The PDK used here is IHP SG13G2 with a modified .lib file: the timing, capacitance and power values were changed, while the .lef, .gds and wire RC files are unchanged. All results below are for the modified .lib, and differ from what the original PDK gives.

[src/rtl/rs_pkg.sv]
// rs_pkg: shared Reed-Solomon field defaults, FSM states and elaboration-time alpha powers
package rs_pkg;
  localparam int M = 8;
  localparam int N = 204;
  localparam int NSYM = 16;
  localparam int PRIM_POLY = 'h11D;
  typedef enum logic {IDLE, ACC} state_t;
  function automatic int gf_alpha_pow(int k, int m, int poly);
    int r;
    r = 1;
    for (int i = 0; i < k; i++) begin
      r = r << 1;
      if (((r >> m) & 1) != 0) r = r ^ poly;
    end
    return r;
  endfunction
endpackage

[src/rtl/rs_gf_const_mul.sv]
// rs_gf_const_mul: GF(2^M) multiply of x by the constant alpha^K as a pure XOR network
module rs_gf_const_mul #(
  parameter int M = rs_pkg::M,
  parameter int PRIM_POLY = rs_pkg::PRIM_POLY,
  parameter int K = 0
) (
  input  logic [M-1:0] x,
  output logic [M-1:0] y
);
  import rs_pkg::*;
  function automatic logic [M*M-1:0] cols_f();
    logic [M*M-1:0] c;
    for (int i = 0; i < M; i++) c[i*M +: M] = M'(gf_alpha_pow(K + i, M, PRIM_POLY));
    return c;
  endfunction
  localparam logic [M*M-1:0] COLS = cols_f();
  always_comb begin
    y = '0;
    for (int i = 0; i < M; i++) y = y ^ (COLS[i*M +: M] & {M{x[i]}});
  end
endmodule

[src/rtl/rs_syndrome_engine.sv]
// rs_syndrome_engine: streaming Horner syndrome accumulator with frame sync and registered outputs
module rs_syndrome_engine #(
  parameter int M = rs_pkg::M,
  parameter int N = rs_pkg::N,
  parameter int NSYM = rs_pkg::NSYM,
  parameter int PRIM_POLY = rs_pkg::PRIM_POLY,
  parameter int FCR = 0
) (
  input  logic              Clk,
  input  logic              Reset,
  input  logic [M-1:0]      In_Sym,
  input  logic              In_Valid,
  input  logic              In_Sof,
  output logic [NSYM*M-1:0] Out_S,
  output logic              Out_Valid,
  output logic              Out_NoErr,
  output logic              Sync_Err
);
  import rs_pkg::*;
  localparam int CW = N > 1 ? $clog2(N) : 1;
  state_t state_q, state_d;
  logic [CW-1:0] cnt_q, cnt_d;
  logic [NSYM*M-1:0] s_q, s_d, mul, out_s_q, out_s_d;
  logic out_valid_q, out_valid_d, no_err_q, no_err_d, sync_err_q, sync_err_d;
  logic sof, accept, restart, last;
  for (genvar g = 0; g < NSYM; g++) begin : g_mul
    rs_gf_const_mul #(.M(M), .PRIM_POLY(PRIM_POLY), .K(FCR + g)) u_mul (
      .x(s_q[g*M +: M]),
      .y(mul[g*M +: M])
    );
  end
  always_comb begin
    sof = In_Valid & In_Sof;
    accept = In_Valid & (sof | state_q == ACC);
    restart = sof & state_q == ACC & cnt_q != '0;
    last = accept & ((sof ? CW'(0) : cnt_q) == CW'(N - 1));
    s_d = accept ? (sof ? {NSYM{In_Sym}} : mul ^ {NSYM{In_Sym}}) : s_q;
    cnt_d = last ? '0 : sof ? CW'(1) : accept ? cnt_q + CW'(1) : cnt_q;
    state_d = last ? IDLE : sof ? ACC : state_q;
    out_s_d = last ? s_d : out_s_q;
    no_err_d = last ? ~|s_d : no_err_q;
    out_valid_d = last;
    sync_err_d = restart;
  end
  always_ff @(posedge Clk) begin
    if (Reset) begin
      state_q <= IDLE;
      cnt_q <= '0;
      s_q <= '0;
      out_s_q <= '0;
      no_err_q <= 1'b0;
      out_valid_q <= 1'b0;
      sync_err_q <= 1'b0;
    end else begin
      state_q <= state_d;
      cnt_q <= cnt_d;
      s_q <= s_d;
      out_s_q <= out_s_d;
      no_err_q <= no_err_d;
      out_valid_q <= out_valid_d;
      sync_err_q <= sync_err_d;
    end
  end
  assign Out_S = out_s_q;
  assign Out_Valid = out_valid_q;
  assign Out_NoErr = no_err_q;
  assign Sync_Err = sync_err_q;
endmodule

[config.mk]
export PLATFORM = ihp-sg13g2
export DESIGN_NAME = rs_syndrome_engine
export DESIGN_NICKNAME = d
export VERILOG_FILES = /design/src/rtl/rs_pkg.sv /design/src/rtl/rs_gf_const_mul.sv /design/src/rtl/rs_syndrome_engine.sv
export SDC_FILE = /design/constraint.sdc
export NUM_CORES = 1
export LEC_CHECK = 0
export BUFFER_PORTS_ARGS = -buffer_cell sg13g2_buf_2
export CORE_ASPECT_RATIO = 0.75
export CORE_UTILIZATION = 50
export DETAILED_ROUTE_END_ITERATION = 10
export LIB_FILES = /design/modified/sg13g2_stdcell_typ_1p20V_25C.lib
export PLACE_DENSITY = 0.75
export SLEW_MARGIN = 30
export SYNTH_ARGS = -nofsm -noshare
export SYNTH_HDL_FRONTEND = slang
export SYNTH_SLANG_ARGS = --single-unit
[constraint.sdc]
create_clock -name Clk -period 4.4 [get_ports Clk]
set_input_delay 0.44 -clock Clk [delete_from_list [all_inputs] [get_ports Clk]]
set_output_delay 0.44 -clock Clk [all_outputs]
set_load 0.1 [all_outputs]
[ihp-sg13g2_excerpts/config.mk]
# Excerpt of ihp-sg13g2/config.mk
# A value set with ?= is a default, which the design's own settings replace.
export DONT_USE_CELLS += \
sg13g2_lgcp_1 \
sg13g2_sighold \
sg13g2_slgcp_1 \
sg13g2_dfrbp_2
export CORE_MARGIN ?= 17.5
export PLACE_DENSITY ?= 0.65
export MIN_ROUTING_LAYER    ?= Metal2
export MAX_ROUTING_LAYER    ?= Metal5
[ihp-sg13g2_excerpts/tech.lef]
# Excerpt of ihp-sg13g2/lef/sg13g2_tech.lef
LAYER Metal2
  TYPE ROUTING ;
  DIRECTION VERTICAL ;
  PITCH 0.48 ;
  WIDTH 0.20 ;
END Metal2
LAYER Metal3
  TYPE ROUTING ;
  DIRECTION HORIZONTAL ;
  PITCH 0.42 ;
  WIDTH 0.20 ;
END Metal3
LAYER Metal4
  TYPE ROUTING ;
  DIRECTION VERTICAL ;
  PITCH 0.48 ;
  WIDTH 0.20 ;
END Metal4
LAYER Metal5
  TYPE ROUTING ;
  DIRECTION HORIZONTAL ;
  PITCH 0.42 ;
  WIDTH 0.20 ;
END Metal5
# Excerpt of ihp-sg13g2/lef/sg13g2_stdcell.lef
SITE CoreSite
  CLASS CORE ;
  SIZE 0.48 BY 3.78 ;
END CoreSite
[ihp-sg13g2_excerpts/setRC.tcl]
# Excerpt of ihp-sg13g2/setRC.tcl
# kohm/um and pF/um, for estimates until the routed wires are extracted.
set_layer_rc -layer Metal2 -resistance 2.53519E-03 -capacitance 1.69121E-04
set_layer_rc -layer Metal3 -resistance 1.54329E-03 -capacitance 1.82832E-04
set_layer_rc -layer Metal4 -resistance 6.31424E-04 -capacitance 1.66454E-04
set_layer_rc -layer Metal5 -resistance 6.84051E-04 -capacitance 8.57431E-05
set_wire_rc -signal -resistance 2.07259E-03 -capacitance 1.73072E-04
set_wire_rc -clock -resistance 2.48603E-03 -capacitance 1.44812E-04
[ihp-sg13g2_excerpts/modified/cells.lib]
/* modified .lib (not the original values) */
/* Excerpt of the modified library that the flow read. Cells: for some kinds of gate, the type with
   the most instances after synthesis of the first run. It also covers part of the worst setup path
   after layout of the first run. Delay tables are given for some arcs of that path, cut to the rows
   and columns near its slews and loads. Where several tables fit an arc's edges, the slowest sets
   its delay; tables that set no delay on this path are left out. The other tables are samples, cut
   to their first index points. Everything else is left out. */
/* /design/modified/sg13g2_stdcell_typ_1p20V_25C.lib (modified) */
library (sg13g2_stdcell_typ_1p20V_25C) {
  delay_model : table_lookup;
  capacitive_load_unit (1,pf);
  leakage_power_unit : "1pW";
  time_unit : "1ns";
  voltage_unit : "1V";
  nom_voltage : 1.2;
  power_lut_template (POWER_7x7ds1) {
    variable_1 : input_transition_time;
    variable_2 : total_output_net_capacitance;
  }
  lu_table_template (TIMING_DELAY_7x7ds1) {
    variable_1 : input_net_transition;
    variable_2 : total_output_net_capacitance;
  }
  power_lut_template (passive_POWER_7x1ds1) {
    variable_1 : input_transition_time;
  }
  cell (sg13g2_a21o_1) {
    area : 12.7008;
    pin (X) {
      direction : "output";
      function : "((A1*A2)+B1)";
      timing () {
        related_pin : "B1";
        timing_sense : positive_unate;
        timing_type : combinational;
        when : "(A1 * !A2)";
        cell_rise (TIMING_DELAY_7x7ds1) {
          index_1 ("0.174, 0.3294, 0.6408");
          index_2 ("0.001, 0.0234");
          values ( \
            "0.18394, 0.303249", \
            "0.23435, 0.361743", \
            "0.303319, 0.447431" \
          );
        }
      }
    }
    pin (A1) {
      direction : "input";
      capacitance : 0.00309804;
      rise_capacitance : 0.00308938;
      fall_capacitance : 0.00310672;
    }
    pin (A2) {
      direction : "input";
      capacitance : 0.00320037;
      rise_capacitance : 0.00325058;
      fall_capacitance : 0.00315014;
    }
    pin (B1) {
      direction : "input";
      capacitance : 0.00300006;
      rise_capacitance : 0.00307339;
      fall_capacitance : 0.00292673;
    }
  }
  cell (sg13g2_a21oi_1) {
    area : 9.072;
    cell_leakage_power : 53.8042;
    pin (Y) {
      direction : "output";
      function : "!((A1*A2)+B1)";
    }
    pin (A1) {
      direction : "input";
      capacitance : 0.00343587;
      rise_capacitance : 0.00340395;
      fall_capacitance : 0.00346779;
    }
    pin (A2) {
      direction : "input";
      capacitance : 0.00347642;
      rise_capacitance : 0.00352923;
      fall_capacitance : 0.0034236;
    }
    pin (B1) {
      direction : "input";
      capacitance : 0.00328125;
      rise_capacitance : 0.00336163;
      fall_capacitance : 0.00320088;
    }
  }
  cell (sg13g2_and3_1) {
    area : 12.7008;
    cell_leakage_power : 83.5973;
    pin (X) {
      direction : "output";
      function : "(A*B*C)";
      timing () {
        related_pin : "A";
        timing_sense : positive_unate;
        timing_type : combinational;
        cell_rise (TIMING_DELAY_7x7ds1) {
          index_1 ("0.0186, 0.0966");
          index_2 ("0.001, 0.0234, 0.039");
          values ( \
            "0.100688, 0.185369, 0.234608", \
            "0.136304, 0.221556, 0.271117" \
          );
        }
      }
    }
    pin (A) {
      direction : "input";
      capacitance : 0.00329644;
      rise_capacitance : 0.00328718;
      fall_capacitance : 0.00330568;
    }
    pin (B) {
      direction : "input";
      capacitance : 0.00326873;
      rise_capacitance : 0.00332349;
      fall_capacitance : 0.00321398;
    }
    pin (C) {
      direction : "input";
      capacitance : 0.00327922;
      rise_capacitance : 0.00334959;
      fall_capacitance : 0.00320886;
    }
  }
  cell (sg13g2_buf_1) {
    area : 7.2576;
    cell_leakage_power : 58.468;
    pin (X) {
      direction : "output";
      function : "A";
      timing () {
        related_pin : "A";
        timing_sense : positive_unate;
        timing_type : combinational;
        cell_rise (TIMING_DELAY_7x7ds1) {
          index_1 ("0.0186, 0.0966, 0.174");
          index_2 ("0.001, 0.0234");
          values ( \
            "0.052683, 0.122234", \
            "0.0879528, 0.158182", \
            "0.110015, 0.181026" \
          );
        }
      }
    }
    pin (A) {
      direction : "input";
      capacitance : 0.00215022;
      rise_capacitance : 0.00217809;
      fall_capacitance : 0.00212235;
    }
  }
  cell (sg13g2_dfrbpq_1) {
    area : 48.9888;
    cell_leakage_power : 260.363;
    pin (Q) {
      direction : "output";
      function : "IQ";
      timing () {
        related_pin : "CLK";
        timing_sense : non_unate;
        timing_type : rising_edge;
        cell_rise (TIMING_DELAY_7x7ds1) {
          index_1 ("0.0186, 0.0966, 0.174");
          index_2 ("0.039, 0.0648");
          values ( \
            "0.365523, 0.464704", \
            "0.418325, 0.517011", \
            "0.453566, 0.552237" \
          );
        }
      }
    }
    pin (CLK) {
      direction : "input";
      capacitance : 0.00279738;
      rise_capacitance : 0.00299904;
      fall_capacitance : 0.0025621;
      internal_power () {
        rise_power (passive_POWER_7x1ds1) {
          index_1 ("0.0186, 0.0966");
          values ( \
            "0.0109363, 0.0105539" \
          );
        }
      }
    }
    pin (D) {
      direction : "input";
      capacitance : 0.00143382;
      rise_capacitance : 0.00142363;
      fall_capacitance : 0.00144402;
    }
    pin (RESET_B) {
      direction : "input";
      capacitance : 0.00513753;
      rise_capacitance : 0.00514756;
      fall_capacitance : 0.00512916;
    }
    ff (IQ,IQN) {
      clear : "RESET_B'";
      clocked_on : "CLK";
      next_state : "D";
    }
  }
  cell (sg13g2_inv_1) {
    area : 5.4432;
    cell_leakage_power : 42.2121;
    pin (Y) {
      direction : "output";
      function : "!(A)";
      timing () {
        related_pin : "A";
        timing_sense : negative_unate;
        timing_type : combinational;
        cell_rise (TIMING_DELAY_7x7ds1) {
          index_1 ("0.0186, 0.0966");
          index_2 ("0.001, 0.0234, 0.039");
          values ( \
            "0.0306414, 0.126496, 0.190924", \
            "0.0593518, 0.189795, 0.25679" \
          );
        }
      }
    }
    pin (A) {
      direction : "input";
      capacitance : 0.00263805;
      rise_capacitance : 0.00268566;
      fall_capacitance : 0.00259045;
    }
  }
  cell (sg13g2_mux2_1) {
    area : 18.144;
    cell_leakage_power : 184.754;
    pin (X) {
      direction : "output";
      function : "(!S*A0)+(S*A1)";
      timing () {
        related_pin : "A0";
        timing_sense : positive_unate;
        timing_type : combinational;
        cell_rise (TIMING_DELAY_7x7ds1) {
          index_1 ("0.0186, 0.0966, 0.174");
          index_2 ("0.001, 0.0234");
          values ( \
            "0.122865, 0.232691", \
            "0.178094, 0.288438", \
            "0.215678, 0.327411" \
          );
        }
      }
    }
    pin (A0) {
      direction : "input";
      capacitance : 0.00236347;
      rise_capacitance : 0.00239956;
      fall_capacitance : 0.00232737;
    }
    pin (A1) {
      direction : "input";
      capacitance : 0.00245192;
      rise_capacitance : 0.00248787;
      fall_capacitance : 0.00241597;
    }
    pin (S) {
      direction : "input";
      capacitance : 0.00429276;
      rise_capacitance : 0.0043321;
      fall_capacitance : 0.00425343;
    }
  }
  cell (sg13g2_nand2_1) {
    area : 7.2576;
    cell_leakage_power : 40.6228;
    pin (Y) {
      direction : "output";
      function : "!(A*B)";
      timing () {
        related_pin : "B";
        timing_sense : negative_unate;
        timing_type : combinational;
        cell_fall (TIMING_DELAY_7x7ds1) {
          index_1 ("0.174, 0.3294, 0.6408");
          index_2 ("0.001, 0.0234");
          values ( \
            "0.087286, 0.231704", \
            "0.108953, 0.292151", \
            "0.137735, 0.386208" \
          );
        }
      }
    }
    pin (A) {
      direction : "input";
      capacitance : 0.0034054;
      rise_capacitance : 0.00345462;
      fall_capacitance : 0.00335618;
    }
    pin (B) {
      direction : "input";
      capacitance : 0.00351418;
      rise_capacitance : 0.00365332;
      fall_capacitance : 0.00337504;
    }
  }
  cell (sg13g2_nor2_1) {
    area : 7.2576;
    cell_leakage_power : 42.291;
    pin (Y) {
      direction : "output";
      function : "!(A+B)";
      internal_power () {
        related_pin : "B";
        rise_power (POWER_7x7ds1) {
          index_1 ("0.0186, 0.0966, 0.174");
          index_2 ("0.001, 0.0234, 0.039");
          values ( \
            "0.00156733, 0.00186049, 0.00186224", \
            "0.0015088, 0.00168276, 0.00170768", \
            "0.00161692, 0.00166724, 0.0016806" \
          );
        }
      }
    }
    pin (A) {
      direction : "input";
      capacitance : 0.0035576;
      rise_capacitance : 0.00352425;
      fall_capacitance : 0.00359094;
    }
    pin (B) {
      direction : "input";
      capacitance : 0.0034153;
      rise_capacitance : 0.00350154;
      fall_capacitance : 0.00332905;
    }
  }
  cell (sg13g2_nor4_2) {
    area : 21.7728;
    pin (Y) {
      direction : "output";
      function : "!(A+B+C+D)";
      timing () {
        related_pin : "A";
        timing_sense : negative_unate;
        timing_type : combinational;
        cell_rise (TIMING_DELAY_7x7ds1) {
          index_1 ("0.0966, 0.174, 0.3294");
          index_2 ("0.001, 0.0468, 0.078");
          values ( \
            "0.148959, 0.449211, 0.650907", \
            "0.167112, 0.470503, 0.672428", \
            "0.191771, 0.507912, 0.710497" \
          );
        }
      }
    }
    pin (A) {
      direction : "input";
      capacitance : 0.00673789;
      rise_capacitance : 0.00666005;
      fall_capacitance : 0.00681572;
    }
    pin (B) {
      direction : "input";
      capacitance : 0.00668908;
      rise_capacitance : 0.00666878;
      fall_capacitance : 0.00670936;
    }
    pin (C) {
      direction : "input";
      capacitance : 0.00663631;
      rise_capacitance : 0.00666918;
      fall_capacitance : 0.00660344;
    }
    pin (D) {
      direction : "input";
      capacitance : 0.00647474;
      rise_capacitance : 0.00669086;
      fall_capacitance : 0.00625863;
    }
  }
  cell (sg13g2_o21ai_1) {
    area : 9.072;
    cell_leakage_power : 69.652;
    pin (Y) {
      direction : "output";
      function : "!((A1+A2)*B1)";
      timing () {
        related_pin : "A1";
        timing_sense : negative_unate;
        timing_type : combinational;
        cell_rise (TIMING_DELAY_7x7ds1) {
          index_1 ("0.0186, 0.0966, 0.174");
          index_2 ("0.001, 0.0234");
          values ( \
            "0.131009, 0.438309", \
            "0.186883, 0.501823", \
            "0.223213, 0.556179" \
          );
        }
      }
    }
    pin (A1) {
      direction : "input";
      capacitance : 0.00401214;
      rise_capacitance : 0.00412237;
      fall_capacitance : 0.00390191;
    }
    pin (A2) {
      direction : "input";
      capacitance : 0.00397531;
      rise_capacitance : 0.00419777;
      fall_capacitance : 0.00375286;
    }
    pin (B1) {
      direction : "input";
      capacitance : 0.00381946;
      rise_capacitance : 0.00392655;
      fall_capacitance : 0.00371237;
    }
  }
  cell (sg13g2_or2_1) {
    area : 9.072;
    cell_leakage_power : 54.0006;
    pin (X) {
      direction : "output";
      function : "(A+B)";
      timing () {
        related_pin : "A";
        timing_sense : positive_unate;
        timing_type : combinational;
        cell_rise (TIMING_DELAY_7x7ds1) {
          index_1 ("0.0186, 0.0966");
          index_2 ("0.001, 0.0234");
          values ( \
            "0.0698947, 0.151703", \
            "0.115978, 0.198435" \
          );
        }
      }
    }
    pin (A) {
      direction : "input";
      capacitance : 0.00207375;
      rise_capacitance : 0.00206581;
      fall_capacitance : 0.00208168;
    }
    pin (B) {
      direction : "input";
      capacitance : 0.00192958;
      rise_capacitance : 0.00197313;
      fall_capacitance : 0.00188603;
    }
  }
  cell (sg13g2_tiehi) {
    area : 7.2576;
    cell_leakage_power : 24.9684;
    pin (L_HI) {
      direction : "output";
      function : "1";
    }
  }
  cell (sg13g2_xnor2_1) {
    area : 14.5152;
    cell_leakage_power : 101.279;
    pin (Y) {
      direction : "output";
      function : "!(A^B)";
      timing () {
        related_pin : "B";
        timing_sense : non_unate;
        timing_type : combinational;
        cell_rise (TIMING_DELAY_7x7ds1) {
          index_1 ("0.174, 0.3294, 0.6408");
          index_2 ("0.001, 0.0234, 0.039");
          values ( \
            "0.156554, 0.420835, 0.574189", \
            "0.196909, 0.521637, 0.689146", \
            "0.251719, 0.676145, 0.880829" \
          );
        }
      }
      internal_power () {
        related_pin : "B";
        rise_power (POWER_7x7ds1) {
          index_1 ("0.0186, 0.0966, 0.174");
          index_2 ("0.001, 0.0234, 0.039");
          values ( \
            "0.00723874, 0.00720866, 0.00704443", \
            "0.0069319, 0.00707536, 0.0070405", \
            "0.00693698, 0.00708804, 0.007038" \
          );
        }
      }
    }
    pin (A) {
      direction : "input";
      capacitance : 0.00618397;
      rise_capacitance : 0.00622048;
      fall_capacitance : 0.00614746;
    }
    pin (B) {
      direction : "input";
      capacitance : 0.00559714;
      rise_capacitance : 0.00562057;
      fall_capacitance : 0.00557371;
    }
  }
}
Results with the modified .lib:
* Word level (Yosys, flattened, before mapping)
Cells that the tools add are included.
** Operators by class
- Add/sub/neg operators :: 1
- Equal/unequal tests :: 1
- Muxes and demuxes :: 5
- Bitwise logic cells :: 119
- Reduce and logical (&&, ||, !) cells :: 6
** Operators by type and width (number)
- bitwise XOR 8 bit :: 36
- two-way mux 128 bit :: 2
- bitwise XOR 8 x 7 -> 8 bit :: 23
- bitwise XOR 8 x 6 -> 8 bit :: 21
- bitwise XOR 8 x 5 -> 8 bit :: 17
- OR reduction 128 bit :: 1
- bitwise XOR 128 bit :: 1
- bitwise XOR 6 x 7 -> 7 bit :: 3
- bitwise XOR 5 x 6 -> 6 bit :: 3
- bitwise XOR 7 x 8 -> 8 bit :: 2
- bitwise XOR 8 x 4 -> 8 bit :: 2
- adder 8 x 1 -> 8 bit (second input constant) :: 1
- == test 8 bit (second input constant) :: 1
- two-way mux 8 bit :: 1
- nonzero test 8 bit :: 1
- bitwise XOR 8 x 3 -> 8 bit :: 1
- bitwise AND 1 bit :: 5
- bitwise XOR 4 x 5 -> 5 bit :: 1
- bitwise XOR 3 x 4 -> 4 bit :: 1
- OR reduction 3 bit :: 1
- bitwise XOR 2 x 3 -> 3 bit :: 1
- two-way mux 1 bit :: 2
- nonzero test 2 bit :: 1
- OR reduction 2 bit :: 1
- 3 further kinds :: 3
** Storage, ports and cells
- Register bits :: 268
- Input bits :: 12
- Output and inout port bits :: 131
- Word-level logic and storage cells :: 140

* Longest topological paths before layout
Gate-level depths: netlist of the first run.
- Depth in word-level cells :: 12
- Gate-level depth with buffers :: 13
- Mapped depth without buffers :: 9

* By module
Synthesis of the first run repeated with hierarchy kept, for this count alone.
** Second synthesis, totals
- Cell total of the unflattened synthesis :: 1756
- Area, all modules :: 28309.7 sq um
** By module, submodules not included
- rs_syndrome_engine :: instances 1, cells an instance 1532, area each 25225.3 sq um, sequential area each 13129.0 sq um
- rs_gf_const_mul (g_mul[10].u_mul ...) :: instances 7, cells an instance 16, area each 232.2 sq um, sequential area each 0.0 sq um
- rs_gf_const_mul (g_mul[8].u_mul) :: instances 1, cells an instance 18, area each 261.3 sq um, sequential area each 0.0 sq um
- rs_gf_const_mul (g_mul[9].u_mul) :: instances 1, cells an instance 17, area each 246.8 sq um, sequential area each 0.0 sq um
- rs_gf_const_mul (g_mul[6].u_mul) :: instances 1, cells an instance 15, area each 217.7 sq um, sequential area each 0.0 sq um
- rs_gf_const_mul (g_mul[5].u_mul) :: instances 1, cells an instance 13, area each 181.4 sq um, sequential area each 0.0 sq um
- rs_gf_const_mul (g_mul[4].u_mul) :: instances 1, cells an instance 13, area each 174.2 sq um, sequential area each 0.0 sq um
- rs_gf_const_mul (g_mul[3].u_mul) :: instances 1, cells an instance 11, area each 137.9 sq um, sequential area each 0.0 sq um
- rs_gf_const_mul (g_mul[2].u_mul) :: instances 1, cells an instance 9, area each 101.6 sq um, sequential area each 0.0 sq um
- rs_gf_const_mul (g_mul[1].u_mul) :: instances 1, cells an instance 8, area each 79.8 sq um, sequential area each 0.0 sq um
- rs_gf_const_mul (g_mul[0].u_mul) :: instances 1, cells an instance 8, area each 58.1 sq um, sequential area each 0.0 sq um

* Worst setup path after synthesis of the first run
OpenSTA, ideal clock, no wires.
- Path type :: input to register
- Start :: input port In_Sof
- End :: register no_err_q, in the netlist Out_NoErr
- Library setup time :: 180 ps
- Arrival :: 2584 ps
- Required time :: 4220 ps
- Slack :: 1636 ps
- Stages :: 11
- Buffers on the path :: 3
- Cells stage by stage :: buf_4 -> o21ai_1 -> buf_16 -> buf_4 -> nor2_1 -> a221oi_1 -> nand4_1 -> nor4_1 -> nand4_1 -> nor4_2 -> a21o_1
** Between the ends
- Word-level cells in the longest chain between the ends :: 6
- Elaborated cells between the ends (all ways) :: 10
- Those cells by class :: 1 x eq/ne; 3 x mux; 4 x bitwise; 2 x reduce/logical
** Ends and longest elaborated chain
- start, declared :: line rs_syndrome_engine.sv:13 : input logic In_Sof,
- bitwise AND 1 bit * :: line rs_syndrome_engine.sv:33 : sof = In_Valid & In_Sof;
- OR 1 bit :: line rs_syndrome_engine.sv:34 : accept = In_Valid & (sof | state_q == ACC);
- bitwise AND 1 bit :: line rs_syndrome_engine.sv:34
- two-way mux 128 bit :: line rs_syndrome_engine.sv:37 : s_d = accept ? (sof ? {NSYM{In_Sym}} : mul ^ {NSYM{In_Sym}}) : s_q;
- OR reduction 128 bit :: line rs_syndrome_engine.sv:41 : no_err_d = last ? ~|s_d : no_err_q;
- logical NOT 1 bit :: line rs_syndrome_engine.sv:41
- end signal, assigned :: line rs_syndrome_engine.sv:59 : no_err_q <= no_err_d;
- end, declared :: line rs_syndrome_engine.sv:24 : logic out_valid_q, out_valid_d, no_err_q, no_err_d, sync_err_q, sync_err_d;
Mark *: on every way between the ends. The rest lies on a longest branch, timed or not.
A chain may end at the register's enable or synchronous reset.

* Worst setup path in the final report of the first run
- Start :: register s_q[68]
- End :: register no_err_q, in the netlist Out_NoErr
** Between the ends
- Word-level cells in the longest chain between the ends :: 9
** Ends and longest elaborated chain
- start, declared :: line rs_syndrome_engine.sv:23 : logic [NSYM*M-1:0] s_q, s_d, mul, out_s_q, out_s_d;
- start signal, assigned :: line rs_syndrome_engine.sv:49 : s_q <= '0;
- start signal, assigned :: line rs_syndrome_engine.sv:57 : s_q <= s_d;
- bitwise XOR 8 bit (2 in series) :: line rs_gf_const_mul.sv:19 : for (int i = 0; i < M; i++) y = y ^ (COLS[i*M +: M] & {M{x[i]}});
- bitwise XOR 8 x 5 -> 8 bit :: line rs_gf_const_mul.sv:19
- bitwise XOR 8 x 6 -> 8 bit :: line rs_gf_const_mul.sv:19
- bitwise XOR 128 bit :: line rs_syndrome_engine.sv:37
- two-way mux 128 bit :: line rs_syndrome_engine.sv:37
- two-way mux 128 bit * :: line rs_syndrome_engine.sv:37
- OR reduction 128 bit * :: line rs_syndrome_engine.sv:41
- logical NOT 1 bit * :: line rs_syndrome_engine.sv:41
Marked as above.

* Cells and area after synthesis of the first run, for the excerpt's cell types
** Instances and area
- nor2_1 :: number 304, area 2206.3 sq um
- dfrbpq_1 :: number 268, area 13129.0 sq um
- buf_1 :: number 208, area 1509.6 sq um
- nand2_1 :: number 172, area 1248.3 sq um
- a21oi_1 :: number 170, area 1542.2 sq um
- xnor2_1 :: number 127, area 1843.4 sq um
- o21ai_1 :: number 85, area 771.1 sq um
- mux2_1 :: number 69, area 1251.9 sq um
- inv_1 :: number 39, area 212.3 sq um
- and3_1 :: number 36, area 457.2 sq um
- or2_1 :: number 16, area 145.2 sq um
- a21o_1 :: number 12, area 152.4 sq um
- nor4_2 :: number 2, area 43.5 sq um
- tiehi :: number 1, area 7.3 sq um
- types not in the excerpt (21) :: number 494, area 5730.9 sq um
- all cells :: number 2003, area 30250.7 sq um

* Worst setup path after layout of the first run, arc by arc
Loads are pin plus wire capacitance. Wire resistance can move a delay away from a plain table lookup.
** Start of the path
- Path type :: register to register
- Launch clock arrival :: 0.2800 ns
** Arcs
- dfrbpq_1 :: pins CLK->Q, edges rise->rise, input wire delay 0.0000 ns, input slew 0.0264 ns, output load 0.0534 pF, arc delay 0.4248 ns
- xnor2_1 :: pins A->Y, edges rise->rise, input wire delay 0.0022 ns, input slew 0.3044 ns, output load 0.0281 pF, arc delay 0.5312 ns
- xnor2_1 :: pins B->Y, edges rise->rise, input wire delay 0.0002 ns, input slew 0.4579 ns, output load 0.0292 pF, arc delay 0.6527 ns
- nand2_1 :: pins B->Y, edges rise->fall, input wire delay 0.0011 ns, input slew 0.5479 ns, output load 0.0040 pF, arc delay 0.1594 ns
- a221oi_1 :: pins B2->Y, edges fall->rise, input wire delay 0.0000 ns, input slew 0.1148 ns, output load 0.0204 pF, arc delay 0.5389 ns
- nand4_1 :: pins A->Y, edges rise->fall, input wire delay 0.0002 ns, input slew 0.5474 ns, output load 0.0249 pF, arc delay 0.5227 ns
- nor4_1 :: pins C->Y, edges fall->rise, input wire delay 0.0009 ns, input slew 0.4353 ns, output load 0.0064 pF, arc delay 0.2742 ns
- nand4_1 :: pins C->Y, edges rise->fall, input wire delay 0.0001 ns, input slew 0.2277 ns, output load 0.0135 pF, arc delay 0.2854 ns
- nor4_2 :: pins A->Y, edges fall->rise, input wire delay 0.0003 ns, input slew 0.2466 ns, output load 0.0073 pF, arc delay 0.2209 ns
- a21o_1 :: pins B1->X, edges rise->rise, input wire delay 0.0001 ns, input slew 0.1864 ns, output load 0.0050 pF, arc delay 0.2096 ns
** End of the path
- Arrival :: 4.1052 ns
- Required time :: 4.5110 ns
- Slack :: 0.4059 ns

Results with the modified .lib:
==> run_results.csv, run 1 <==
group,metric,value,unit
status,status,"complete, no violations",
placement,port_buffers,142,
placement,gp_congestion,0.580,
grt,grt_pass1_wl,116,mm
logic_synthesis,synth_comb_area_leader,"simple AND/OR/NAND/NOR gates",
sta,tns,0,ns
routing,dr.pass1.iters,5,
grt,overflow,0,
cts,ctsResizeCount,0,
logic_synthesis,synth_ff_type,"dfrbpq_1",
sta,relSlewSlack,66.8,%
worst_setup_path,crit_fanout,4,
cts,cts_root_buf,"buf_16",
worst_setup_path,path_class,"flip-flop to flip-flop",
grt,grt_pass1_vias,15060,
logic_synthesis,synth_warnings,1,
cells_and_area,diodes,0,
sta,rsz0062_at_grt,"false",
cells_and_area,design_area,35100,um2
cells_and_area,layout-drive-gt1-share,8.28,%
cells_and_area,nNetsFinal,2434,
logic_synthesis,synth_top_area_share,43.4,%
min_path,hold_path.class,"flip-flop to flip-flop",
routing,highest_layer,"Metal5",
logic_synthesis,ys_top_cells_by_area,"dfrbpq_1 (43%), nor2_1 (7.3%), xnor2_1 (6.1%), a21oi_1 (5.1%), buf_1 (5.0%)",
floorplanning,fp.coreArea,59000,um2
floorplanning,die_w,319,um
floorplanning,initial_core_util,51.3,%
cts,cts_setup_buffers,0,
routing,ant_nets,0,
grt,grt_use_total,12.8,%
grt,antenna_found_initial,0,
cts,cts_buffers,43,
logic_synthesis,synthMuxAreaShare,4.27,%
power,totalPowerFinal,5.98,mW
routing,vias_per_cell,6.35,
sta,setup_viol,0,
logic_synthesis,synth_compound_area_share,11.6,%
logic_synthesis,yosysMostFrequentCell,"nor2_1",
run,drv_cap,0,
worst_setup_path,arrival,4.11,ns
logic_synthesis,ys_ff_latch,268,
cts,htreeDepth,3,
logic_synthesis,synthXorXnorAreaFrac,8.97,%
worst_setup_path,critical_path_required,4.51,ns
cts,cts_tree,"built",
logic_synthesis,synthDistinctLibCells,35,
routing,wl_metal3,36.2,mm
cts,clock_latency,0.29,ns
worst_setup_path,cp_num_buf_inv,0,
power,power_density,170,nW/um2
routing,drc_errors,0,
sta,skew,0.0120,ns
worst_setup_path,slowest_stage,"xnor2_1",
cts,cts_hold_buf,0,
cts,cts.clk_slew.worst_paths,0.03,ns
logic_synthesis,synthCells,2003,
placement,place_area,32900,um2
sta,slew_viol_final,0,
placement,hpwlAfterDp,63.4,mm
sta,final-hold-violation-count,0,
cts,clockBufferDepth,3,
power,vdd_drop_max,2550,uV
routing,wl_per_cell,32.5,um
worst_setup_path,critical_path.top_delay_family,"simple AND/OR/NAND/NOR gates",
power,p_leak,757,nW
routing,metal2_length,34.6,mm
sta,post-route-period-util,90.8,%
routing,dr_wl_metal4,6.37,mm
worst_setup_path,crit_chain,"xnor2_1 -> xnor2_1 -> nand2_1 -> a221oi_1 -> nand4_1 -> nor4_1 -> nand4_1 -> nor4_2 -> a21o_1",
routing,drt-initial-drc-count,1260,
logic_synthesis,synth-seq-area-share,43.4,%
logic_synthesis,syn_avg_cell_area,15.1,um2
logic_synthesis,netlist_area,30300,um2
cts,clock-sinks,268,
floorplanning,fp-row-count,55,
sta,worst_slew_pin_slew,0.833,ns
sta,clock.fmax,250,MHz
floorplanning,die_h,248,um
floorplanning,num_tap_cells,0,
worst_setup_path,start_kind,"flip-flop",
logic_synthesis,netlist_top_cells_count,"nor2_1 (304), dfrbpq_1 (268), buf_1 (208)",
grt,grt_max_degree,9,
logic_synthesis,synthSimpleGateAreaFrac,24.2,%
worst_setup_path,max_stage_delay,0.65,ns
sta,period_minus_slack,3.99,ns
cells_and_area,syn2layout_area_growth,16.1,%
worst_setup_path,crit_path_end_kind,"flip-flop",
floorplanning,ioPinCount,143,
floorplanning,dieArea,79100,um2
sta,drv_fanout,0,
logic_synthesis,yosys.area.top_type,"dfrbpq_1",
routing,drt-total-wl,78.9,mm
routing,detailroute.via_count,15419,
sta,whs,0.412,ns
## kinds of logic after synthesis
kind of cell           count (synthesis)
AO/OA/AOI/OAI                        343
XOR/XNOR                             187
buffers and inverters                277
flip-flops                           268
multiplexers                          71
other                                  1
AND/OR/NAND/NOR                      856
## state kept, by name, summed over array words and instances, names as in the netlist
register   cells
Out_S        128
s_q          128
cnt_q          8
Out_NoErr      1
Out_Valid      1
Sync_Err       1
state_q        1
## per-layer routing
layer   vias up  track usage (%)
Metal1     7501                -
Metal2     6866             28.7
Metal3      955             21.6
Metal4       97            0.673
Metal5        -            0.722
## worst min-delay path: stages (launching register included)
cell	delay, ns
dfrbpq_1	0.24
nor2_1	0.08
nor3_1	0.05
## final timing paths
kind | start | depth (start not counted) | to | slack [ns]
max | s_q[68] | 9 | Out_NoErr | 0.41
min | Out_S[98] | 2 | Out_S[98] | 0.41
max reg2reg | s_q[68] | 9 | Out_NoErr | 0.41
min reg2reg | Out_S[98] | 2 | Out_S[98] | 0.41
## area by class of cell
type | instances | area (um2)
inverter | 40 | 223
tie | 268 | 1950
sequential | 268 | 13100
multi-input combinational | 1457 | 14800
clock buffer | 49 | 2220
clock inverter | 1 | 10.9
timing repair buffer | 344 | 2760
fill | 3183 | 23900
## cells in the final DEF, fill, tap and decap left out
cell	instances
nor2_1	304
dfrbpq_1	268
tiehi	268
buf_1	200
nand2_1	172
a21oi_1	170
buf_2	144
xnor2_1	127
o21ai_1	85
nand3_1	78
mux2_1	69
nor2b_1	67
xor2_1	60
a221oi_1	56
buf_16	49
nand4_1	43
inv_1	39
and3_1	36
nor3_1	35
nand2b_1	35
nand3b_1	25
a22oi_1	20
or2_1	16
and2_1	15
nor4_1	14
a21o_1	12
and4_1	8
or4_1	4
inv_4	2
mux2_2	2
nor4_2	2
nor2_2	1
or3_2	1
## power by group
part	internal [mW]	switching, mW
Clock	0.989	0.778
Combinational	0.239	0.514
Sequential	3.37	0.0952
Total	4.60	1.39
## stage by stage
| step | setup slack (ns) | instances | utilization [%] |
|---|---|---|---|
| final | 0.406 | 2427 | 59.5 |
| after CTS | 0.598 | 2427 | 59.5 |
| after global routing | 0.181 | 2427 | 59.5 |
| after global placement | 0.600 | 2377 | 55.8 |
| after detailed placement | 0.453 | 2377 | 55.8 |
| after floorplan | 1.64 | 2270 | - |
(Power assumes the default switching activity.)
==> inputs of run 2 (changes only) <==
--- a/config.mk
+++ b/config.mk
@@ -7,11 +7,12 @@
 export LEC_CHECK = 0
 export BUFFER_PORTS_ARGS = -buffer_cell sg13g2_buf_2
 export CORE_ASPECT_RATIO = 0.75
-export CORE_UTILIZATION = 50
+export CORE_UTILIZATION = 61
 export DETAILED_ROUTE_END_ITERATION = 10
 export LIB_FILES = /design/modified/sg13g2_stdcell_typ_1p20V_25C.lib
-export PLACE_DENSITY = 0.75
+export PLACE_DENSITY = 0.88
 export SLEW_MARGIN = 30
 export SYNTH_ARGS = -nofsm -noshare
 export SYNTH_HDL_FRONTEND = slang
 export SYNTH_SLANG_ARGS = --single-unit
+export TNS_END_PERCENT = 100
==> constraint.sdc (replaced) <==
create_clock -name Clk -period 3.7 [get_ports Clk]
set_input_delay 0.37 -clock Clk [delete_from_list [all_inputs] [get_ports Clk]]
set_output_delay 0.37 -clock Clk [all_outputs]
set_load 0.1 [all_outputs]
Results with the modified .lib:
==> run 2 against run 1 <==
  * Register-to-register slack got worse by 0.26 ns
  * Cell count rose by 2.0%
  * Critical path type unchanged
  * Hold slack got worse by 0.16 ns
  * First-iteration DRC count rose by 34%
  * Sequential share of layout area fell by 0.19 points
  * Power rose by 17%
  * Die area fell by 16%
  * Clock skew rose by 0.013 ns
  * Fmax rose by 12%
  * Sequential cell count did not move
  * Clock power rose by 11%
  * Sequential power rose by 19%
==> run_results.csv, run 2 (same netlist as run 1, synthesis figures left out) <==
group,metric,value,unit
worst_setup_path,timing.critical_path.from,"state_q",
cells_and_area,multi_input_area,14800,um2
routing,vias_per_cell,6.64,
sta,worst_slew_pin_slew,0.865,ns
run,drv_cap,0,
cts,cts_root_buf,"buf_8",
placement,pre_cts_slack,0.274,ns
cells_and_area,final_cell_mix,"nor2_1 (304), dfrbpq_1 (268), tiehi (268)",
grt,grt_pass1_wl,116,mm
floorplanning,fp.coreArea,48500,um2
grt,grt_use_total,15.2,%
cells_and_area,nNetsFinal,2482,
sta,skew,0.0253,ns
routing,detailroute.via_count,16427,
cells_and_area,diodes,0,
placement,place_area,33300,um2
placement,hpwlAfterDp,62.7,mm
cts,ctsResizeCount,0,
worst_setup_path,crit_fanout,8,
cells_and_area,fillers,2143,
cells_and_area,stdcell_count,2475,
cells_and_area,regArea,13100,um2
cts,cts_setup_buffers,0,
cts,cts.clk_slew.worst_paths,0.03,ns
cells_and_area,mostFrequentLayoutCell,"nor2_1",
worst_setup_path,reg2reg_from,"state_q",
floorplanning,die_h,228,um
cts,clock-sinks,268,
cells_and_area,layout-drive-gt1-share,8.48,%
floorplanning,ioPinCount,143,
power,p_leak,490,nW
sta,slew_viol_final,0,
cts,clockBufferDepth,3,
sta,clock.fmax,282,MHz
min_path,hold_path.class,"input port to flip-flop",
sta,drv_fanout,0,
power,totalPowerFinal,7.01,mW
routing,dr_wl_metal4,8.99,mm
cts,cts_buffers,43,
routing,drc_errors,0,
floorplanning,num_tap_cells,0,
routing,wl_metal3,34.0,mm
routing,wl_per_cell,31.9,um
worst_setup_path,r2r-end,"Out_NoErr",
sta,rsz0062_at_grt,"false",
floorplanning,fp-row-count,50,
sta,whs,0.256,ns
power,power_density,198,nW/um2
cells_and_area,design_area,35300,um2
worst_setup_path,crit_path_end_kind,"flip-flop",
placement,placed_cells,2425,
grt,grt_max_degree,9,
cells_and_area,syn2layout_area_growth,16.7,%
grt,grt_pass1_vias,15499,
worst_setup_path,arrival,3.73,ns
grt,overflow,0,
cts,cts_tree,"built",
routing,dr.pass1.iters,5,
sta,post-route-period-util,96.0,%
worst_setup_path,r2r_cells,10,
sta,relSlewSlack,65.5,%
worst_setup_path,r2r_slack,0.15,ns
sta,period_minus_slack,3.55,ns
grt,antenna_found_initial,0,
floorplanning,initial_core_util,62.3,%
placement,port_buffers,142,
sta,final-hold-violation-count,0,
routing,drt-total-wl,78.9,mm
cts,clock_latency,0.35,ns
routing,metal2_length,33.8,mm
placement,gp_congestion,0.607,
worst_setup_path,path_class,"flip-flop to flip-flop",
sta,tns,0,ns
sta,setup_viol,0,
min_path,holdPathStages,2,
routing,drt-initial-drc-count,1690,
cells_and_area,utilization,72.7,%
sta,setup_ws,0.148,ns
worst_setup_path,critPathCapture,"Out_NoErr",
worst_setup_path,start_kind,"flip-flop",
floorplanning,die_w,292,um
cts,cts_hold_buf,0,
status,status,"complete, no violations",
routing,ant_nets,0,
cts,htreeDepth,3,
worst_setup_path,critical_path_required,3.88,ns
floorplanning,dieArea,66600,um2
power,vdd_drop_max,6790,uV
[run 2: changes by cell type in the layout (fill, tap and decap cells not counted)]
cell and change:
buf_1 +39, buf_16 -9, buf_8 +10, buf_2 +8
[run 2: worst min path at each step]
| stage | slack [ns] | endpoint | startpoint |
|---|---|---|---|
| global route | 0.24 | s_q[39] | Reset |
| floorplan | 0.42 | Sync_Err | cnt_q[7] |
| detailed placement | 0.41 | Out_S[98] | Out_S[98] |
| global placement | 0.41 | Out_S[98] | Out_S[98] |
| finish | 0.26 | s_q[39] | Reset |
| CTS | 0.24 | s_q[39] | Reset |
[run 2: area by class of cell]
type	instances	area share, %
multi-input combinational	1457	42.0
sequential	268	37.2
timing repair buffer	392	8.89
clock buffer	49	5.74
tie	268	5.51
inverter	40	0.632
clock inverter	1	0.0308
[run 2: where the power goes]
group	internal, mW	switching (mW)
combinational	0.293	0.628
clock	1.06	0.905
sequential	4.00	0.111
[run 2: critical path, cell delays in order, from the launching register on]
cell and delay, ns:
dfrbpq_1 0.39, buf_2 0.21, nand3b_1 0.32, o21ai_1 0.58
a21oi_1 0.31, a21oi_1 0.37, nand3_1 0.18, nor4_1 0.27
nand4_1 0.37, nor4_2 0.20, a21o_1 0.19
[run 2: routing by layer]
metal / track usage [%] / vias up / part of all wire, %
Metal1: - / 7612 / -
Metal2: 35.0 / 7293 / 43
Metal3: 24.1 / 1347 / 43
Metal4: 2.03 / 175 / 11
Metal5: 0.792 / - / 2.6
==> inputs of run 3 (changes only) <==
--- a/config.mk
+++ b/config.mk
@@ -11,6 +11,7 @@
 export DETAILED_ROUTE_END_ITERATION = 10
 export LIB_FILES = /design/modified/sg13g2_stdcell_typ_1p20V_25C.lib
 export PLACE_DENSITY = 0.88
+export SETUP_SLACK_MARGIN = 0.2
 export SLEW_MARGIN = 30
 export SYNTH_ARGS = -nofsm -noshare
 export SYNTH_HDL_FRONTEND = slang
Results with the modified .lib:
==> run 3 against run 2 <==
  * Hold slack better by 0.00080 ns
  * Non-clock buffer count up 20
  * Critical path depth down 1
  * Worst setup slack better by 0.029 ns
  * Clock power about the same
  * Power up 0.30%
  * Fmax up 0.82%
  * Core utilization up 0.39 points
  * Register-to-register slack better by 0.03 ns
  * Largest cell class unchanged
==> run_results.csv, run 3 (same netlist as run 1, synthesis figures left out) <==
group,metric,value,unit
status,status,"complete, no violations",
routing,ant_nets,0,
cts,cts_buffers,43,
worst_setup_path,arrival,3.70,ns
power,seq_power_share,58.6,%
cts,htreeDepth,3,
power,internal_power,5.37,mW
power,p_sw_share,23.6,%
worst_setup_path,critPathCapture,"Out_NoErr",
sta,final-hold-violation-count,0,
min_path,hold_path.class,"input port to flip-flop",
cts,cts_tree,"built",
routing,drt-total-wl,79.1,mm
worst_setup_path,crit_path_end_kind,"flip-flop",
worst_setup_path,crit_cells,9,
floorplanning,ioPinCount,143,
grt,grt_pass1_vias,15499,
routing,detailroute.via_count,16430,
routing,dr.pass1.iters,5,
worst_setup_path,crit_fanout,5,
sta,whs,0.256,ns
floorplanning,die_w,292,um
placement,hpwlAfterDp,62.7,mm
grt,grt_max_degree,9,
worst_setup_path,crit_chain,"xnor2_1 -> xnor2_1 -> xnor2_1 -> a21o_1 -> nand3_1 -> nor4_1 -> nand4_1 -> nor4_2 -> a21o_1",
power,p_leak,488,nW
cells_and_area,layout-drive-gt1-share,8.98,%
cts,cts_root_buf,"buf_8",
worst_setup_path,critical_path_required,3.88,ns
power,totalPowerFinal,7.03,mW
cells_and_area,utilization,73.1,%
grt,grt_use_total,15.2,%
routing,drc_errors,0,
cts,cts.clk_slew.worst_paths,0.03,ns
worst_setup_path,cp_num_buf_inv,0,
floorplanning,dieArea,66600,um2
cells_and_area,final_cell_mix,"nor2_1 (304), tiehi (268), dfrbpq_1 (267)",
cells_and_area,nNetsFinal,2502,
placement,pre_cts_slack,0.274,ns
worst_setup_path,critical_path.top_delay_family,"XOR/XNOR gates",
sta,clock.fmax,284,MHz
worst_setup_path,path_class,"flip-flop to flip-flop",
routing,wl_per_cell,31.7,um
worst_setup_path,r2r_slack,0.18,ns
power,clkPwrFrac,28.1,%
floorplanning,fp-row-count,50,
power,power_density,198,nW/um2
cells_and_area,diodes,0,
sta,period_minus_slack,3.52,ns
power,power.switching,1.66,mW
floorplanning,initial_core_util,62.3,%
sta,slew_viol_final,0,
sta,skew,0.0278,ns
cts,clock-sinks,268,
cts,clockBufferDepth,3,
grt,overflow,0,
sta,rsz0062_at_grt,"false",
worst_setup_path,max_stage_delay,0.54,ns
cells_and_area,mostFrequentLayoutCell,"nor2_1",
sta,tns,0,ns
floorplanning,die_h,228,um
floorplanning,fp.coreArea,48500,um2
sta,post-route-period-util,95.2,%
power,pwr-share-comb,13.4,%
worst_setup_path,r2r-end,"Out_NoErr",
sta,relSlewSlack,67.0,%
run,drv_cap,0,
cells_and_area,syn2layout_area_growth,17.3,%
worst_setup_path,start_kind,"flip-flop",
worst_setup_path,path_common_cell,"xnor2_1",
grt,grt_pass1_wl,116,mm
routing,vias_per_cell,6.59,
sta,setup_viol,0,
floorplanning,num_tap_cells,0,
sta,setup_ws,0.177,ns
worst_setup_path,reg2reg_from,"s_q[50]",
grt,antenna_found_initial,0,
placement,port_buffers,142,
worst_setup_path,slowest_stage,"xnor2_1",
sta,drv_fanout,0,
worst_setup_path,r2r_cells,9,
cts,cts_hold_buf,0,
power,vdd_drop_max,6850,uV
worst_setup_path,timing.critical_path.from,"s_q[50]",
sta,worst_slew_pin_slew,0.828,ns
placement,gp_congestion,0.607,
routing,drt-initial-drc-count,1682,
cts,clock_latency,0.35,ns
==> run 3: worst min path at each step <==
stage               slack (ns)       from         to  cells after the start
finish                    0.26      Reset    s_q[39]                      2
global route              0.24      Reset    s_q[39]                      2
CTS                       0.24      Reset    s_q[39]                      2
detailed placement        0.41  Out_S[98]  Out_S[98]                      2
global placement          0.41  Out_S[98]  Out_S[98]                      2
floorplan                 0.42   cnt_q[7]   Sync_Err                      2
==> run 3: metal layers <==
layer / global-route usage, % / wire [um] / part of all wire (%)
Metal2: 35.0 / 33800 / 43
Metal3: 24.1 / 34200 / 43
Metal4: 2.03 / 9120 / 12
Metal5: 0.792 / 1900 / 2.4
==> run 3: power by group through the flow <==
stage	Clock, mW	Combinational (mW)	Sequential [mW]
6_report	1.97	0.939	4.12
4_1_cts	1.97	0.878	4.11
2_1_floorplan	0	0.679	4.06
3_3_place_gp	0	0.833	4.14
3_5_place_dp	0	0.864	4.14
5_1_grt	2.08	0.991	4.12
==> run 3: cell type report <==
cell class	instances	area (um2)
clock inverters	1	10.9
flip-flops and latches	268	13100
repair buffers	412	3300
fillers	2121	13000
multi-input cells	1457	14900
tie cells	268	1950
clock buffers	49	2030
inverters	40	223
==> run 3: what timing repair did <==
action / in CTS / in global routing
gates resized for setup: 0 / 5
endpoints found under the setup margin: 0 / 1
setup buffers: 0 / 20
==> run 3: worst register-to-register path: stages (launching register included) <==
cell and delay [ns]:
dfrbpq_1 0.45, xnor2_1 0.29, xnor2_1 0.54, xnor2_1 0.43, a21o_1 0.33, nand3_1 0.30
nor4_1 0.41, nand4_1 0.26, nor4_2 0.19, a21o_1 0.19
==> run 3: per-stage QoR <==
stage	instance area (um2)	instances
after floorplan	32200	2270
after global placement	33300	2425
after detailed placement	33300	2425
after CTS	35300	2475
after global routing	35500	2495
final	35500	2495
